File: config.mk
export PLATFORM = ihp-sg13g2
export DESIGN_NAME = pnseq_sample_framer_flat
export DESIGN_NICKNAME = d
export VERILOG_FILES = /design/src/rtl/pnseq_sample_framer_pkg.sv /design/src/rtl/pnseq_sample_framer_if.sv /design/src/rtl/pnseq_sample_framer_outreg.sv /design/src/rtl/pnseq_sample_framer.sv /design/src/flat_wrapper.sv
export SDC_FILE = /design/constraint.sdc
export NUM_CORES = 1
export LEC_CHECK = 0
export ABC_AREA = 1
export BUFFER_PORTS_ARGS = -buffer_cell sg13g2_buf_4
export CAP_MARGIN = 15
export CORE_MARGIN = 20
export CORE_UTILIZATION = 50
export CTS_CLUSTER_DIAMETER = 200
export DETAILED_ROUTE_END_ITERATION = 7
export PLACE_DENSITY = 0.76
export SYNTH_ARGS = -nofsm -noshare
export SYNTH_HDL_FRONTEND = slang
export SYNTH_HIERARCHICAL = 1
export SYNTH_SLANG_ARGS = --single-unit
export TNS_END_PERCENT = 100
File: constraint.sdc
create_clock -name clk -period 2.5 [get_ports clk]
set_input_delay 0.25 -clock clk [delete_from_list [all_inputs] [get_ports clk]]
set_output_delay 0.25 -clock clk [all_outputs]
set_load 0.005 [all_outputs]
File: src/rtl/pnseq_sample_framer_pkg.sv
// Shared types and helpers for the PN sample framer.
// Optional feature macro: PNSEQ_FRAMER_GUARD_EN (adds the GUARD state).
package pnseq_pkg;

`ifdef PNSEQ_FRAMER_GUARD_EN
  typedef enum logic [2:0] {
    ST_IDLE,
    ST_LOAD,
    ST_RUN,
    ST_GUARD,
    ST_FLUSH
  } state_t;
`else
  typedef enum logic [2:0] {
    ST_IDLE,
    ST_LOAD,
    ST_RUN,
    ST_FLUSH
  } state_t;
`endif

  // Standard sounder sequence length (order-6 m-sequence).
  localparam int unsigned PN_LEN_63 = 63;

  // Widest sample component the mapping helper supports.
  localparam int unsigned SAMP_W_MAX = 32;

  // BPSK mapping: chip 1 -> +amp, chip 0 -> -amp (two's complement).
  // Callers pass a zero-extended amplitude and truncate the result to
  // their own sample width; negation survives truncation unchanged.
  function automatic logic [SAMP_W_MAX-1:0] bpsk_map(input logic chip,
                                                     input logic [SAMP_W_MAX-1:0] amp);
    return chip ? amp : (~amp + SAMP_W_MAX'(1));
  endfunction

endpackage

File: src/rtl/pnseq_sample_framer_if.sv
// AXI-Stream sample bus between the framer and its consumer.
interface pnseq_sample_framer_if #(
  parameter int unsigned SAMP_W = 16
);
  logic [2*SAMP_W-1:0] tdata;
  logic                tvalid;
  logic                tready;
  logic                tlast;

  modport master (output tdata, output tvalid, output tlast, input tready);
  modport slave  (input tdata, input tvalid, input tlast, output tready);
endinterface

File: src/rtl/pnseq_sample_framer_outreg.sv
// Single-entry AXI-Stream output register. 'load' must only be raised
// while 'can_load' is high; the held beat stays stable until accepted.
module pnseq_axis_outreg #(
  parameter int unsigned W = 32
) (
  input  logic         clk,
  input  logic         rst,
  input  logic         load,
  input  logic [W-1:0] load_data,
  input  logic         load_last,
  output logic         can_load,
  output logic [W-1:0] tdata,
  output logic         tvalid,
  output logic         tlast,
  input  logic         tready
);

  assign can_load = !tvalid || tready;

  // Hold register: refill on load, drop valid once the beat is taken.
  always_ff @(posedge clk or negedge rst) begin
    if (!rst) begin
      tdata  <= '0;
      tvalid <= 1'b0;
      tlast  <= 1'b0;
    end else if (load) begin
      tdata  <= load_data;
      tvalid <= 1'b1;
      tlast  <= load_last;
    end else if (tready) begin
      tvalid <= 1'b0;
      tlast  <= 1'b0;
    end
  end

endmodule

File: src/rtl/pnseq_sample_framer.sv
// PN chip sequencer and BPSK AXI-Stream framer.
// Optional feature macro: PNSEQ_FRAMER_GUARD_EN (zero-sample guard between
// sequences, adds cfg_guard input).
module pnseq_sample_framer
  import pnseq_pkg::*;
#(
  parameter int unsigned LEN_W  = 16,
  parameter int unsigned SAMP_W = 16
) (
  input  logic               clk,
  input  logic               rst,
  input  logic               cfg_start,
  input  logic               cfg_stop,
  input  logic [LEN_W-1:0]   cfg_seq_len,
  input  logic [LEN_W-1:0]   cfg_num_seq,
  input  logic [SAMP_W-1:0]  cfg_amp,
`ifdef PNSEQ_FRAMER_GUARD_EN
  input  logic [LEN_W-1:0]   cfg_guard,
`endif
  output logic               lfsr_load,
  output logic               lfsr_en,
  input  logic               pnseq,
  pnseq_sample_framer_if.master m_axis,
  output logic               busy,
  output logic               done
);

  localparam logic [SAMP_W-1:0] AMP_MASK = {1'b0, {(SAMP_W-1){1'b1}}};

  state_t              state_q, state_d;
  logic [LEN_W-1:0]    seq_len_q, num_seq_q, chip_cnt_q, rep_cnt_q;
  logic [SAMP_W-1:0]   amp_q;
  logic                stop_pend_q;
  logic                done_q;
`ifdef PNSEQ_FRAMER_GUARD_EN
  logic [LEN_W-1:0]    guard_q, guard_cnt_q;
  logic                guard_last;
`endif

  logic                start_ok, last_chip, final_seq, stop_now;
  logic                ld, ld_last, can_load;
  logic [2*SAMP_W-1:0] ld_data;
  logic [SAMP_W-1:0]   i_val;
  logic [2*SAMP_W-1:0] axis_tdata;
  logic                axis_tvalid, axis_tlast;

  assign start_ok  = cfg_start && (cfg_seq_len != '0);
  assign last_chip = (chip_cnt_q == seq_len_q - LEN_W'(1));
  assign final_seq = (num_seq_q != '0) && (rep_cnt_q == num_seq_q - LEN_W'(1));
  assign stop_now  = stop_pend_q || cfg_stop;
  assign i_val     = SAMP_W'(bpsk_map(pnseq, SAMP_W_MAX'(amp_q)));
`ifdef PNSEQ_FRAMER_GUARD_EN
  assign guard_last = (guard_cnt_q == guard_q - LEN_W'(1));
`endif

  assign busy = (state_q != ST_IDLE);
  assign done = done_q;

  // State register.
  always_ff @(posedge clk or negedge rst) begin
    if (!rst) state_q <= ST_IDLE;
    else      state_q <= state_d;
  end

  // Next state, LFSR control and output-register load.
  always_comb begin
    state_d   = state_q;
    lfsr_load = 1'b0;
    lfsr_en   = 1'b0;
    ld        = 1'b0;
    ld_last   = 1'b0;
    ld_data   = '0;
    case (state_q)
      ST_IDLE: begin
        if (start_ok) state_d = ST_LOAD;
      end
      ST_LOAD: begin
        lfsr_load = 1'b1;
        state_d   = ST_RUN;
      end
      ST_RUN: begin
        if (can_load) begin
          ld      = 1'b1;
          lfsr_en = 1'b1;
          ld_data = {i_val, {SAMP_W{1'b0}}};
          ld_last = last_chip;
          if (last_chip) begin
            if (final_seq || stop_now) state_d = ST_FLUSH;
`ifdef PNSEQ_FRAMER_GUARD_EN
            else if (guard_q != '0)    state_d = ST_GUARD;
`endif
            else                       state_d = ST_LOAD;
          end
        end
      end
`ifdef PNSEQ_FRAMER_GUARD_EN
      ST_GUARD: begin
        if (can_load) begin
          ld = 1'b1;
          if (guard_last) state_d = ST_LOAD;
        end
      end
`endif
      ST_FLUSH: begin
        if (axis_tvalid && m_axis.tready) state_d = ST_IDLE;
      end
      default: state_d = ST_IDLE;
    endcase
  end

  // Config latch, chip/rep counters, sticky stop and done pulse.
  always_ff @(posedge clk or negedge rst) begin
    if (!rst) begin
      seq_len_q   <= '0;
      num_seq_q   <= '0;
      amp_q       <= '0;
      chip_cnt_q  <= '0;
      rep_cnt_q   <= '0;
      stop_pend_q <= 1'b0;
      done_q      <= 1'b0;
`ifdef PNSEQ_FRAMER_GUARD_EN
      guard_q     <= '0;
      guard_cnt_q <= '0;
`endif
    end else begin
      done_q <= (state_q == ST_FLUSH) && (state_d == ST_IDLE);

      if (state_q == ST_IDLE) stop_pend_q <= 1'b0;
      else if (cfg_stop)      stop_pend_q <= 1'b1;

      if (state_q == ST_IDLE && start_ok) begin
        seq_len_q  <= cfg_seq_len;
        num_seq_q  <= cfg_num_seq;
        amp_q      <= cfg_amp & AMP_MASK;
        chip_cnt_q <= '0;
        rep_cnt_q  <= '0;
`ifdef PNSEQ_FRAMER_GUARD_EN
        guard_q     <= cfg_guard;
        guard_cnt_q <= '0;
`endif
      end

      if (state_q == ST_RUN && can_load) begin
        chip_cnt_q <= last_chip ? '0 : chip_cnt_q + LEN_W'(1);
        if (last_chip && !(final_seq || stop_now))
          rep_cnt_q <= rep_cnt_q + LEN_W'(1);
      end

`ifdef PNSEQ_FRAMER_GUARD_EN
      if (state_q == ST_GUARD && can_load)
        guard_cnt_q <= guard_last ? '0 : guard_cnt_q + LEN_W'(1);
`endif
    end
  end

  pnseq_axis_outreg #(
    .W (2*SAMP_W)
  ) u_outreg (
    .clk       (clk),
    .rst       (rst),
    .load      (ld),
    .load_data (ld_data),
    .load_last (ld_last),
    .can_load  (can_load),
    .tdata     (axis_tdata),
    .tvalid    (axis_tvalid),
    .tlast     (axis_tlast),
    .tready    (m_axis.tready)
  );

  assign m_axis.tdata  = axis_tdata;
  assign m_axis.tvalid = axis_tvalid;
  assign m_axis.tlast  = axis_tlast;

endmodule

File: src/flat_wrapper.sv
// flat-port wrapper written by rule: the top's interface ports become plain ports
module pnseq_sample_framer_flat import pnseq_pkg::*;
#(
  parameter int unsigned LEN_W  = 16,
  parameter int unsigned SAMP_W = 16
)
  (clk, rst, cfg_start, cfg_stop, cfg_seq_len, cfg_num_seq, cfg_amp, lfsr_load, lfsr_en, pnseq, busy, done, m_axis_tdata, m_axis_tvalid, m_axis_tlast, m_axis_tready);
  pnseq_sample_framer_if #(.SAMP_W(SAMP_W)) m_axis_i ();
  input  logic clk;
  input  logic rst;
  input  logic cfg_start;
  input  logic cfg_stop;
  input  logic [LEN_W-1:0] cfg_seq_len;
  input  logic [LEN_W-1:0] cfg_num_seq;
  input  logic [SAMP_W-1:0] cfg_amp;
  output logic lfsr_load;
  output logic lfsr_en;
  input  logic pnseq;
  output logic busy;
  output logic done;
  output wire logic [$bits(m_axis_i.tdata)-1:0] m_axis_tdata;
  output wire logic [$bits(m_axis_i.tvalid)-1:0] m_axis_tvalid;
  output wire logic [$bits(m_axis_i.tlast)-1:0] m_axis_tlast;
  input wire logic [$bits(m_axis_i.tready)-1:0] m_axis_tready;
  assign m_axis_tdata = m_axis_i.tdata;
  assign m_axis_tvalid = m_axis_i.tvalid;
  assign m_axis_tlast = m_axis_i.tlast;
  assign m_axis_i.tready = m_axis_tready;
  pnseq_sample_framer #(.LEN_W(LEN_W), .SAMP_W(SAMP_W)) u_core (.clk(clk), .rst(rst), .cfg_start(cfg_start), .cfg_stop(cfg_stop), .cfg_seq_len(cfg_seq_len), .cfg_num_seq(cfg_num_seq), .cfg_amp(cfg_amp), .lfsr_load(lfsr_load), .lfsr_en(lfsr_en), .pnseq(pnseq), .m_axis(m_axis_i), .busy(busy), .done(done));
endmodule
Word-level counts from Yosys, hierarchy flattened
Index checks and enable logic that the tools add are counted.
{ "word_totals": {"reg_bits": 118, "out_inout_bits": 38, "input_bits": 54} }
{ "classes": {"reduce_logical": 20, "n_mux": 25, "n_eq_ne": 5, "addsub": 5, "bitwise_logic": 1} }
{ "ops": {"columns": ["operator", "n"], "rows": [
  ["16-bit 2-to-1 mux", 7],
  ["32-bit 2-to-1 mux", 2],
  ["16-bit by 1-bit adder with 16-bit output, second input constant", 3],
  ["16-bit equality test", 2],
  ["16-bit nonzero test", 2],
  ["16-bit by 1-bit subtractor with 16-bit output, second input constant", 2],
  ["15-bit inverter with 16-bit output", 1],
  ["3-bit 2-to-1 mux", 4],
  ["3-bit case mux with 4 select lines", 1],
  ["1-bit 2-to-1 mux", 10],
  ["1-bit logical AND", 7],
  ["3-bit by 2-bit equality test with 1-bit output, second input constant", 2],
  ["3-bit zero test", 2],
  ["2-bit nonzero test", 3],
  ["3-bit by 1-bit equality test with 1-bit output, second input constant", 1],
  ["1-bit logical OR", 3],
  ["3-bit nonzero test", 1],
  ["1-bit zero test", 2],
  ["2-bit 2-to-1 mux", 1]
]} }

Logic depth before layout (Yosys ltp)
Gate-level depths: netlist of the first run.
{ "logic_depth": {"depth_word": 10, "ltp_mapped": 26, "mapped_depth_nobuf": 26} }

Hierarchy
Netlist of the first run, hierarchy kept.
{ "modules_own_cells": {"columns": ["mod", "cells_each", "instances", "area_per_inst_um2", "seq_area_each_um2"], "rows": [
  ["pnseq_sample_framer", 653, 1, 9041.1, 4066.1],
  ["pnseq_axis_outreg", 144, 1, 2647.2, 1665.6]
]} }

Least setup slack after synthesis of the first run
Ideal clock, no wire load.
{ "synth_path": {"path_kind": "register -> register", "start": "register u_core.seq_len_q[1]", "end": "register u_core.rep_cnt_q[15]", "arrival_ps": 1938, "stages_incl_launch_ff": 17, "setup_slack_ps": 445, "path_buffers": 1, "path_cell_list": "dfrbpq_1 -> nor3_2 -> nand4_1 -> nor2_2 -> nand3_1 -> nor4_2 -> nand4_1 -> xnor2_1 -> nand3_1 -> nor2_2 -> nand3_1 -> buf_4 -> nor2b_2 -> nand2_2 -> nand2_1 -> nand3_1 -> nand2_1"} }
{ "synth_via": {"elab_chain_cells": 5} }
{ "synth_rtl": {"columns": ["item", "line_no", "source"], "rows": [
  ["from (decl)", "pnseq_sample_framer.sv:31", "logic [LEN_W-1:0] seq_len_q, num_seq_q, chip_cnt_q, rep_cnt_q;"],
  ["from (signal assigned)", "pnseq_sample_framer.sv:132", "seq_len_q <= cfg_seq_len;"],
  ["16-bit by 1-bit subtractor with 16-bit output", "pnseq_sample_framer.sv:48", "assign last_chip = (chip_cnt_q == seq_len_q - LEN_W'(1));"],
  ["16-bit equality test", "pnseq_sample_framer.sv:48", null],
  ["1-bit logical AND", "pnseq_sample_framer.sv:145", "if (last_chip && !(final_seq || stop_now))"],
  ["16-bit 2-to-1 mux", "pnseq_sample_framer.sv:145", null],
  ["16-bit 2-to-1 mux", "pnseq_sample_framer.sv:143", "if (state_q == ST_RUN && can_load) begin"],
  ["to (signal assigned)", "pnseq_sample_framer.sv:146", "rep_cnt_q <= rep_cnt_q + LEN_W'(1);"],
  ["to (decl)", "pnseq_sample_framer.sv:31", null]
]} }
No other way between the ends.
A chain may end at the register's enable or synchronous reset.

Worst setup path after layout of the first run
{ "layout_path": {"start": "register u_core.seq_len_q[1]", "end": "register u_core.rep_cnt_q[10]"} }
Same word-level chain as after synthesis.

==> impl_metrics.py, run 1 <==
metrics = {
    "route": {
        "via_per_inst": 5.52,
        "drt_first_pass_iters": 4,
        "wl_metal3_mm": 9.03,
        "routed_wl_mm": 21.6,
        "wl_per_cell_um": 21.5,
        "wl_metal2_mm": 12.1,
        "ant_nets": 0,
        "vias": 5547,
        "drcViolationCount": 0,
        "wl_metal4_um": 495,
        "drt_iter0_drc": 239,
    },
    "global_routing": {
        "grt_overflow_total": 0,
        "antenna_found_initial": 0,
        "track_usage": 0.0805,
        "grt_pass1_wl_mm": 34.8,
        "grt_max_degree": 17,
        "first_global_vias": 5648,
    },
    "cts": {
        "htreeDepth": 5,
        "cts_hold_buf": 0,
        "clock-sinks": 117,
        "numCtsBuffers": 49,
        "cts_tree": "built",
        "root_buffer": "buf_8",
        "clk_latency_ns": 0.37,
        "clkSlewWorstSetupHoldPaths_ns": 0.03,
        "cts_max_path_buffers": 3,
    },
    "synthesis": {
        "synthCells": 797,
        "synth_area_mm2": 0.0117,
        "synth-seq-cells": 117,
        "yosys_warnings": 5,
        "ys_types": 31,
        "syn_avg_cell_area_um2": 14.7,
        "ys_seq_area_frac": 0.490,
    },
    "critical_path": {
        "crit_type": "reg -> reg",
        "crit_path_start_kind": "register",
        "arrival_ns": 2.64,
        "rr_endpoint": "u_core/rep_cnt_q[10]",
        "critical_path.max_stage_delay_ns": 0.29,
        "endpoint_kind": "register",
        "ff2ff_path_depth": 18,
        "r2r_start": "u_core/seq_len_q[1]",
        "required_ns": 2.75,
        "worstPathMaxFanout": 8,
        "crit_path_top_delay_cell": "nor4_2",
        "r2r_slack_ns": 0.11,
        "worstPathCellList": "nor3_2 -> nand4_1 -> nor2_2 -> nand3_1 -> nor4_2 -> nand3_1 -> nand2_2 -> nand2_2 -> nand2_2 -> nand3_1 -> nor2_2 -> nand3_1 -> buf_8 -> nand2_2 -> inv_2 -> o21ai_1 -> nand2_1 -> nand2_1",
    },
    "placed_design": {
        "portBuffers": 90,
        "placed_area_mm2": 0.0132,
        "hpwl_mm": 16.4,
        "gp_congestion": 0.522,
        "post-place-ws_ns": 0.201,
        "placed_cells": 936,
    },
    "run_status": {
        "outcome": "complete, but fails checks",
        "violations": "max-fanout violations",
    },
    "floorplanning": {
        "nWellTaps": 0,
        "rows": 39,
        "pin_count": 92,
        "start_util": 0.519,
        "dieHeight_um": 193,
        "die_w_um": 193,
        "die_area_mm2": 0.0372,
        "coreArea_mm2": 0.0225,
    },
    "hold_path": {
        "min-delay-path-class": "in -> reg",
        "hp-start": "cfg_num_seq[8]",
        "hold_end": "u_core/num_seq_q[8]",
        "hold_depth": 3,
    },
    "pwr": {
        "switching_share": 0.254,
        "combPwrFrac": 0.242,
        "pwr-share-seq": 0.450,
        "leakagePower_nw": 586,
        "powerDensity_mw_per_mm2": 583,
        "netSwitchingPower_mw": 2.19,
        "power_frac_clock": 0.307,
        "peakVddDrop_uv": 7920,
        "internal-power_mw": 6.45,
    },
    "sta": {
        "max-slew-margin-rel": 0.884,
        "slew_viol_final": 0,
        "final-hold-violation-count": 0,
        "clock.fmax_ghz": 0.419,
        "hold_slack_ns": 0.0583,
        "fin_crit_ns": 2.39,
        "setup-violations-final": 0,
        "drv_fanout": 1,
        "finClkSkew_ns": 0.0126,
        "finalCritPeriodShare": 0.956,
        "max_slew.worst_pin.slew_ns": 0.290,
        "layout_setup_ws_ns": 0.111,
        "setup_tns_ns": 0,
    },
    "final_layout": {
        "antenna-diode-count": 0,
        "drive_above_1_share": 0.164,
        "finalNonFillerCells": 1005,
        "nFillCells": 1132,
        "area_growth_pct": 26.9,
        "layout.nets": 1050,
        "fin_area_mm2": 0.0148,
    },
    "flow_run": {
        "drv_cap": 0,
    },
}
[state kept, by name (all words and copies together) (netlist names)]
| register | count |
|---|---|
| u_core/u_outreg/tlast | 1 |
| u_core/amp_q | 15 |
| u_core/rep_cnt_q | 16 |
| u_core/done | 1 |
| u_core/state_q | 2 |
| u_core/seq_len_q | 16 |
| u_core/num_seq_q | 16 |
| u_core/u_outreg/tvalid | 1 |
| u_core/chip_cnt_q | 16 |
| u_core/u_outreg/tdata | 32 |
| u_core/stop_pend_q | 1 |
[stage by stage]
| step | utilization | power (mW) |
|---|---|---|
| 2_1_floorplan | - | 5.32 |
| 3_3_place_gp | 0.585 | 5.92 |
| 3_5_place_dp | 0.585 | 5.99 |
| 4_1_cts | 0.655 | 8.68 |
| 5_1_grt | 0.659 | 9.12 |
| 6_report | 0.659 | 8.64 |
[synthesized netlist by cell type (all sizes together)]
cell | number | area share
nand2b | 8 | 0.0062
nor3 | 29 | 0.024
and3 | 10 | 0.011
buf | 27 | 0.033
nand2 | 171 | 0.11
mux2 | 21 | 0.033
nand4 | 6 | 0.0056
nor2 | 85 | 0.055
and2 | 1 | 0.00078
o21ai | 68 | 0.053
a21oi | 46 | 0.036
nor2b | 4 | 0.0034
xnor2 | 35 | 0.043
nand3b | 2 | 0.0022
a21o | 1 | 0.0011
dfrbpq | 117 | 0.49
nor4 | 5 | 0.0056
nand3 | 44 | 0.034
a22oi | 2 | 0.0019
tielo | 1 | 0.00062
inv | 114 | 0.053
[cells by family (layout without fill, tap and decap cells)]
family,Yosys count,in the layout,synth area share
AOI/OAI and AO/OA,117,117,0.0914
xor gates and xnor gates,35,35,0.0435
buffers and inverters,141,334,0.0860
DFF,117,117,0.490
muxes,21,21,0.0326
other,1,16,0.000621
and+or+nand+nor,365,365,0.256
[timing repair]
action | CTS | global route
endpoints found under the hold margin | 0 | 0
resized for setup | 0 | 8
endpoints found under the setup margin | 0 | 17
setup buffers | 0 | 9
[layout by cell type, fill, tap and decap left out, types with 21 or more instances in the layout]
| cell | count |
|---|---|
| a21oi_1 | 46 |
| buf_1 | 68 |
| buf_4 | 90 |
| buf_8 | 34 |
| dfrbpq_1 | 114 |
| inv_1 | 124 |
| mux2_1 | 21 |
| nand2_1 | 164 |
| nand3_1 | 44 |
| nor2_1 | 77 |
| nor3_1 | 26 |
| o21ai_1 | 68 |
| xnor2_1 | 35 |
[per-layer routing]
metal / part of all wire / vias up / track usage
Metal2: 0.56 / 2428 / 0.208
Metal4: 0.023 / 0 / 0
Metal5: 0 / - / 0
Metal3: 0.42 / 86 / 0.123
Metal1: - / 3033 / -
[critical path, delay by kind of cell (launching register included)]
| family | cells | cell delay, ns |
|---|---|---|
| AOI/OAI and AO/OA | 1 | 0.08 |
| DFF | 1 | 0.20 |
| and+or+nand+nor | 15 | 1.82 |
| buffers and inverters | 2 | 0.18 |
[worst max-delay path by stage]
stage / cells after the start / slack (ns) / endpoint / start
after global routing: 18 / -0.08 / u_core/rep_cnt_q[10] / u_core/seq_len_q[2]
after CTS: 17 / 0.16 / u_core/rep_cnt_q[2] / u_core/seq_len_q[0]
after global placement: 15 / 0.23 / u_core/rep_cnt_q[2] / u_core/seq_len_q[1]
after detailed placement: 15 / 0.20 / u_core/rep_cnt_q[2] / u_core/seq_len_q[0]
after floorplan: 16 / 0.45 / u_core/rep_cnt_q[15] / u_core/seq_len_q[1]
final: 18 / 0.11 / u_core/rep_cnt_q[10] / u_core/seq_len_q[1]
[layout make-up]
| class | instances | area (um2) | area share |
|---|---|---|---|
| clock buffers | 49 | 1500 | 0.101 |
| clock inverters | 11 | 59.9 | 0.00404 |
| inverters | 114 | 622 | 0.0420 |
| multi-input cells | 538 | 4960 | 0.334 |
| flip-flops and latches | 117 | 5740 | 0.387 |
| tie cells | 16 | 116 | 0.00783 |
| repair buffers | 160 | 1830 | 0.124 |
[power by group through the flow]
stage,logic [mW],registers [mW],clock network [mW]
final,2.09,3.89,2.66
after global routing,2.36,3.96,2.79
after CTS,2.10,3.90,2.68
after detailed placement,2.08,3.91,0
after global placement,2.03,3.89,0
after floorplan,1.49,3.82,0
Note: power is estimated with default switching activity, not from simulation.
==> inputs of run 2 (changes only) <==
Settings changed: ABC_AREA 1 to 0, PLACE_DENSITY 0.76 to 0.75.
==> impl_metrics.py, run 2 <==
metrics = {
    "critical_path": {
        "worstPathMaxFanout": 7,
        "endpoint_kind": "register",
        "r2r_start": "u_core/seq_len_q[1]",
        "r2r_slack_ns": 0.21,
        "ff2ff_path_depth": 10,
        "required_ns": 2.75,
        "arrival_ns": 2.54,
        "crit_type": "reg -> reg",
        "crit_path_start_kind": "register",
        "rr_endpoint": "u_core/rep_cnt_q[9]",
    },
    "floorplanning": {
        "pin_count": 92,
        "die_w_um": 195,
        "rows": 40,
        "start_util": 0.513,
        "coreArea_mm2": 0.0234,
        "dieHeight_um": 195,
        "nWellTaps": 0,
        "die_area_mm2": 0.0379,
    },
    "pwr": {
        "netSwitchingPower_mw": 2.17,
        "internal-power_mw": 6.70,
        "switching_share": 0.245,
        "peakVddDrop_uv": 8270,
        "finalPower_mw": 8.87,
        "pwr-share-seq": 0.441,
        "leakagePower_nw": 662,
        "power_frac_clock": 0.300,
        "combPwrFrac": 0.259,
        "powerDensity_mw_per_mm2": 601,
    },
    "sta": {
        "drv_fanout": 1,
        "setup-violations-final": 0,
        "max-slew-margin-rel": 0.757,
        "slew_viol_final": 0,
        "rsz0062_at_grt": "no",
        "hold_slack_ns": 0.0768,
        "final-hold-violation-count": 0,
        "finClkSkew_ns": 0.00597,
        "setup_tns_ns": 0,
        "clock.fmax_ghz": 0.437,
        "fin_crit_ns": 2.29,
        "finalCritPeriodShare": 0.916,
        "max_slew.worst_pin.slew_ns": 0.608,
    },
    "run_status": {
        "violations": "max-fanout violations",
        "outcome": "complete, but fails checks",
    },
    "placed_design": {
        "hpwl_mm": 17.3,
        "portBuffers": 90,
        "placed_cells": 767,
        "gp_congestion": 0.549,
    },
    "route": {
        "routed_wl_mm": 22.9,
        "drt_iter0_drc": 296,
        "wl_per_cell_um": 27.7,
        "via_per_inst": 6.40,
        "vias": 5290,
        "drt_first_pass_iters": 5,
        "ant_nets": 0,
        "drcViolationCount": 0,
    },
    "cts": {
        "root_buffer": "buf_8",
        "clkSlewWorstSetupHoldPaths_ns": 0.03,
        "clk_latency_ns": 0.37,
        "cts-resized-gates": 0,
        "cts_max_path_buffers": 3,
        "cts_setup_buffers": 0,
        "numCtsBuffers": 49,
        "cts_hold_buf": 0,
        "cts_tree": "built",
        "htreeDepth": 5,
        "clock-sinks": 117,
    },
    "synthesis": {
        "synth_area_mm2": 0.0120,
        "synth-seq-cells": 117,
        "synth-main-ff-cell": "dfrbpq_1",
        "ys_seq_area_frac": 0.478,
        "synth_top_area_share": 0.478,
        "ys_types": 37,
        "syn_avg_cell_area_um2": 18.3,
        "synthTopCellsByArea": "dfrbpq_1 48%, mux2_1 13%, xnor2_1 3.8%, nand3_1 2.6%, o21ai_1 2.5%",
        "synth.most_common_cell": "dfrbpq_1",
        "yosysTopAreaCell": "dfrbpq_1",
        "yosys_warnings": 5,
        "synthCells": 654,
        "synth_common_cells": "117 x dfrbpq_1, 88 x mux2_1, 38 x nor2_1, 35 x buf_1, 34 x nand3_1",
    },
    "global_routing": {
        "grt_overflow_total": 0,
        "grt_max_degree": 17,
        "antenna_found_initial": 0,
        "track_usage": 0.0824,
        "grt_pass1_wl_mm": 36.6,
        "first_global_vias": 5526,
    },
    "hold_path": {
        "hp-start": "cfg_num_seq[10]",
        "hold_depth": 2,
        "hold_end": "u_core/num_seq_q[10]",
        "min-delay-path-class": "in -> reg",
    },
    "final_layout": {
        "antenna-diode-count": 0,
        "final_common_cell": "dfrbpq_1",
        "final_cell_mix": "117 x dfrbpq_1, 90 x buf_4, 88 x mux2_1",
        "layout.nets": 872,
        "finalNonFillerCells": 827,
        "top_register": "u_core/u_outreg/tdata",
        "largest_reg_flops": 32,
        "area_growth_pct": 23.3,
        "final_util": 0.632,
        "drive_above_1_share": 0.190,
    },
    "flow_run": {
        "drv_cap": 0,
    },
}
==> run 2: cell types whose count changed after synthesis, sizes merged, moves of 24 or more <==
cell	before	now
inv	114	27
nand2	171	24
nor2b	4	28
o21ai	68	33
mux2	21	95
nor2	85	39
==> run 2: worst max-delay path, stage by stage (launching register included) <==
cell      delay (ns)
dfrbpq_1        0.24
nor4_2          0.31
nand4_1         0.27
mux2_2          0.20
nand4_1         0.14
or4_1           0.29
nor3_2          0.12
and2_1          0.22
buf_1           0.14
nand3_1         0.11
mux2_1          0.15
==> run 2: power by group through the flow <==
stage	logic, mW	registers [mW]	clock network (mW)
final	2.30	3.91	2.67
after global routing	2.52	3.99	2.79
after CTS	2.31	3.92	2.68
after detailed placement	2.30	3.92	0
after global placement	2.19	3.90	0
after floorplan	1.83	3.77	0
==> run 2: worst max-delay path by stage <==
stage               slack (ns)  depth (start not counted)           startpoint                     to
detailed placement        0.27                         10  u_core/seq_len_q[1]    u_core/rep_cnt_q[9]
global route             0.006                         10  u_core/seq_len_q[1]  u_core/chip_cnt_q[15]
finish                    0.21                         10  u_core/seq_len_q[1]    u_core/rep_cnt_q[9]
floorplan                 0.43                         12  u_core/seq_len_q[1]    u_core/rep_cnt_q[3]
CTS                       0.24                         10  u_core/seq_len_q[1]    u_core/rep_cnt_q[9]
global placement          0.32                         10  u_core/seq_len_q[1]    u_core/rep_cnt_q[9]
==> run 2: cells by family (layout without fill, tap and decap cells) <==
| family | Yosys count | in the layout | synth area share |
|---|---|---|---|
| xor gates and xnor gates | 40 | 40 | 0.0485 |
| buffers and inverters | 75 | 233 | 0.0624 |
| other | 1 | 16 | 0.000606 |
| muxes | 95 | 95 | 0.145 |
| and+or+nand+nor | 248 | 248 | 0.201 |
| DFF | 117 | 117 | 0.478 |
| AOI/OAI and AO/OA | 78 | 78 | 0.0642 |
==> run 2: per-layer routing <==
| layer | global-route usage | up-vias | wire length (um) |
|---|---|---|---|
| Metal1 | - | 2706 | - |
| Metal2 | 0.203 | 2448 | 11900 |
| Metal3 | 0.133 | 132 | 10400 |
| Metal4 | 0.00128 | 4 | 537 |
| Metal5 | 0 | - | 52 |
==> run 2: layout make-up <==
cell class	count	area [um2]
clock inverter	11	59.9
fill	1099	8600
tie	16	116
inverter	27	147
clock buffer	49	1500
timing repair buffer	146	1720
multi-input combinational	461	5500
sequential	117	5730
==> run 2: per-stage QoR <==
step	worst slack (ns)	instance area, um2
after floorplan	0.434	12100
after global placement	0.319	13200
after detailed placement	0.265	13200
after CTS	0.239	14800
after global routing	0.00569	14800
final	0.210	14800
==> inputs of run 3 (changes only) <==
Settings changed: PLACE_DENSITY 0.75 to 0.78, RECOVER_POWER set to 100.
Clock period 2.5 ns to 2 ns, I/O delays scaled along.
==> impl_metrics.py, run 3 (synthesized netlist as in run 2, its figures left out) <==
metrics = {
    "run_status": {
        "outcome": "complete, but fails checks",
        "violations": "max-fanout violations",
    },
    "pwr": {
        "peakVddDrop_uv": 9350,
        "leakagePower_nw": 628,
        "powerDensity_mw_per_mm2": 734,
    },
    "critical_path": {
        "crit_path_start_kind": "register",
        "rr_endpoint": "u_core/rep_cnt_q[9]",
        "critical_path_cell_count": 11,
        "crit_path_top_delay_cell": "or4_1",
        "arrival_ns": 2.22,
        "r2r_start": "u_core/seq_len_q[1]",
        "worstPathMaxFanout": 5,
        "worstPathCellList": "nor4_2 -> buf_2 -> nand2_1 -> mux2_1 -> nand4_1 -> or4_1 -> nor3_2 -> and2_2 -> buf_2 -> nand3_1 -> mux2_1",
        "critical_path.max_stage_delay_ns": 0.27,
        "required_ns": 2.25,
        "path_buf_inv": 2,
        "endpoint_kind": "register",
        "worstSetupEndpoint": "u_core/rep_cnt_q[9]",
        "crit_type": "reg -> reg",
        "cp-startpoint": "u_core/seq_len_q[1]",
        "crit_family": "simple AND/OR/NAND/NOR gates",
        "ff2ff_path_depth": 11,
        "r2r_slack_ns": 0.03,
    },
    "sta": {
        "clock.fmax_ghz": 0.507,
        "setup_tns_ns": 0,
        "max_slew.worst_pin.slew_ns": 0.382,
        "drv_fanout": 1,
        "finClkSkew_ns": 0.00477,
        "finalCritPeriodShare": 0.986,
        "slew_viol_final": 0,
        "final-hold-violation-count": 0,
        "fin_crit_ns": 1.97,
        "setup-violations-final": 0,
        "rsz0062_at_grt": "yes",
        "layout_setup_ws_ns": 0.0276,
        "max-slew-margin-rel": 0.848,
    },
    "route": {
        "drt_first_pass_iters": 5,
        "routed_wl_mm": 24.3,
        "via_per_inst": 6.38,
        "vias": 5604,
        "drt_iter0_drc": 367,
        "ant_nets": 0,
        "drcViolationCount": 0,
        "wl_per_cell_um": 27.7,
    },
    "floorplanning": {
        "die_area_mm2": 0.0379,
        "pin_count": 92,
        "rows": 40,
        "die_w_um": 195,
        "dieHeight_um": 195,
        "coreArea_mm2": 0.0234,
        "start_util": 0.513,
        "nWellTaps": 0,
    },
    "cts": {
        "clock-sinks": 117,
        "cts_tree": "built",
        "numCtsBuffers": 49,
        "cts_max_path_buffers": 3,
        "htreeDepth": 5,
        "clkSlewWorstSetupHoldPaths_ns": 0.02,
        "clk_latency_ns": 0.37,
        "root_buffer": "buf_8",
    },
    "global_routing": {
        "grt-busiest-layer": "Metal2",
        "grt_overflow_total": 0,
        "track_usage": 0.0847,
        "antenna_found_initial": 0,
        "use_metal2": 0.215,
        "gr-usage-metal3": 0.131,
        "grt_max_degree": 17,
        "metal4_usage": 0.00209,
        "first_global_vias": 5729,
        "grt_pass1_wl_mm": 37.8,
    },
    "placed_design": {
        "gp_congestion": 0.555,
        "hpwl_mm": 17.9,
        "portBuffers": 90,
        "post-place-ws_ns": 0.0191,
        "placed_cells": 795,
    },
    "final_layout": {
        "finalNonFillerCells": 878,
        "final_util": 0.654,
        "layout.nets": 923,
        "area_growth_pct": 27.6,
        "final_common_cell": "dfrbpq_1",
        "drive_above_1_share": 0.162,
        "top_register": "u_core/u_outreg/tdata",
        "final_cell_mix": "115 x dfrbpq_1, 88 x buf_1, 88 x mux2_1",
        "antenna-diode-count": 0,
        "largest_reg_flops": 32,
        "nFillCells": 1096,
    },
    "hold_path": {
        "min-delay-path-class": "in -> reg",
    },
    "flow_run": {
        "drv_cap": 0,
    },
}
==> run 3: cell count changes in the layout (fill, tap and decap cells not counted), moves of 3 or more <==
cell and delta:
buf_4 -36, dlygate4sd2_1 +36, buf_1 +35, buf_2 +10, dlygate4sd3_1 +6, nor4_1 -4, nor4_2 +4, a21oi_1 -3
a21oi_2 +3
==> run 3: worst min path at each step <==
| stage | from | endpoint | slack (ns) | cells past startpoint |
|---|---|---|---|---|
| final | cfg_amp[5] | u_core/amp_q[5] | 0.03 | 2 |
| after global routing | cfg_num_seq[11] | u_core/num_seq_q[11] | 0.002 | 2 |
| after CTS | cfg_num_seq[5] | u_core/num_seq_q[5] | 0.0009 | 2 |
| after detailed placement | u_core/u_outreg/tdata[14] | u_core/u_outreg/tdata[14] | 0.31 | 1 |
| after global placement | u_core/u_outreg/tdata[11] | u_core/u_outreg/tdata[11] | 0.31 | 1 |
| after floorplan | u_core/u_outreg/tlast | u_core/u_outreg/tlast | 0.28 | 2 |
==> run 3: cell type report <==
class	count	area, um2	area share
tie	16	116	0.00760
timing repair buffer	197	2160	0.141
clock inverter	11	59.9	0.00392
sequential	117	5740	0.375
inverter	27	147	0.00961
clock buffer	49	1500	0.0984
multi-input combinational	461	5560	0.364
==> run 3: power breakdown <==
group          internal (mW)  switching [mW]
clock                   2.38           0.944
combinational           1.68            1.39
sequential              4.36           0.453
total                   8.42            2.79
==> run 3: metal layers <==
layer	up-vias	routed length (um)
Metal3	193	10800
Metal2	2600	12600
Metal1	2811	-
Metal4	0	977
Metal5	-	0
==> run 3: what timing repair did <==
item	4_1_cts	5_1_grt
hold buffers	5	1
hold endpoints to repair	5	1
gates resized for setup	1	22
pin swaps	3	24
setup buffers	3	14
setup endpoints to repair	2	32
==> run 3: stage by stage <==
stage          power [mW]  hold WS, ns  cell area (um2)
5_1_grt              11.7      0.00209            15300
6_report             11.2       0.0272            15300
3_5_place_dp         7.89        0.315            13400
3_3_place_gp         7.73        0.311            13400
4_1_cts              11.3     0.000946            15100
2_1_floorplan        7.01        0.284            12100
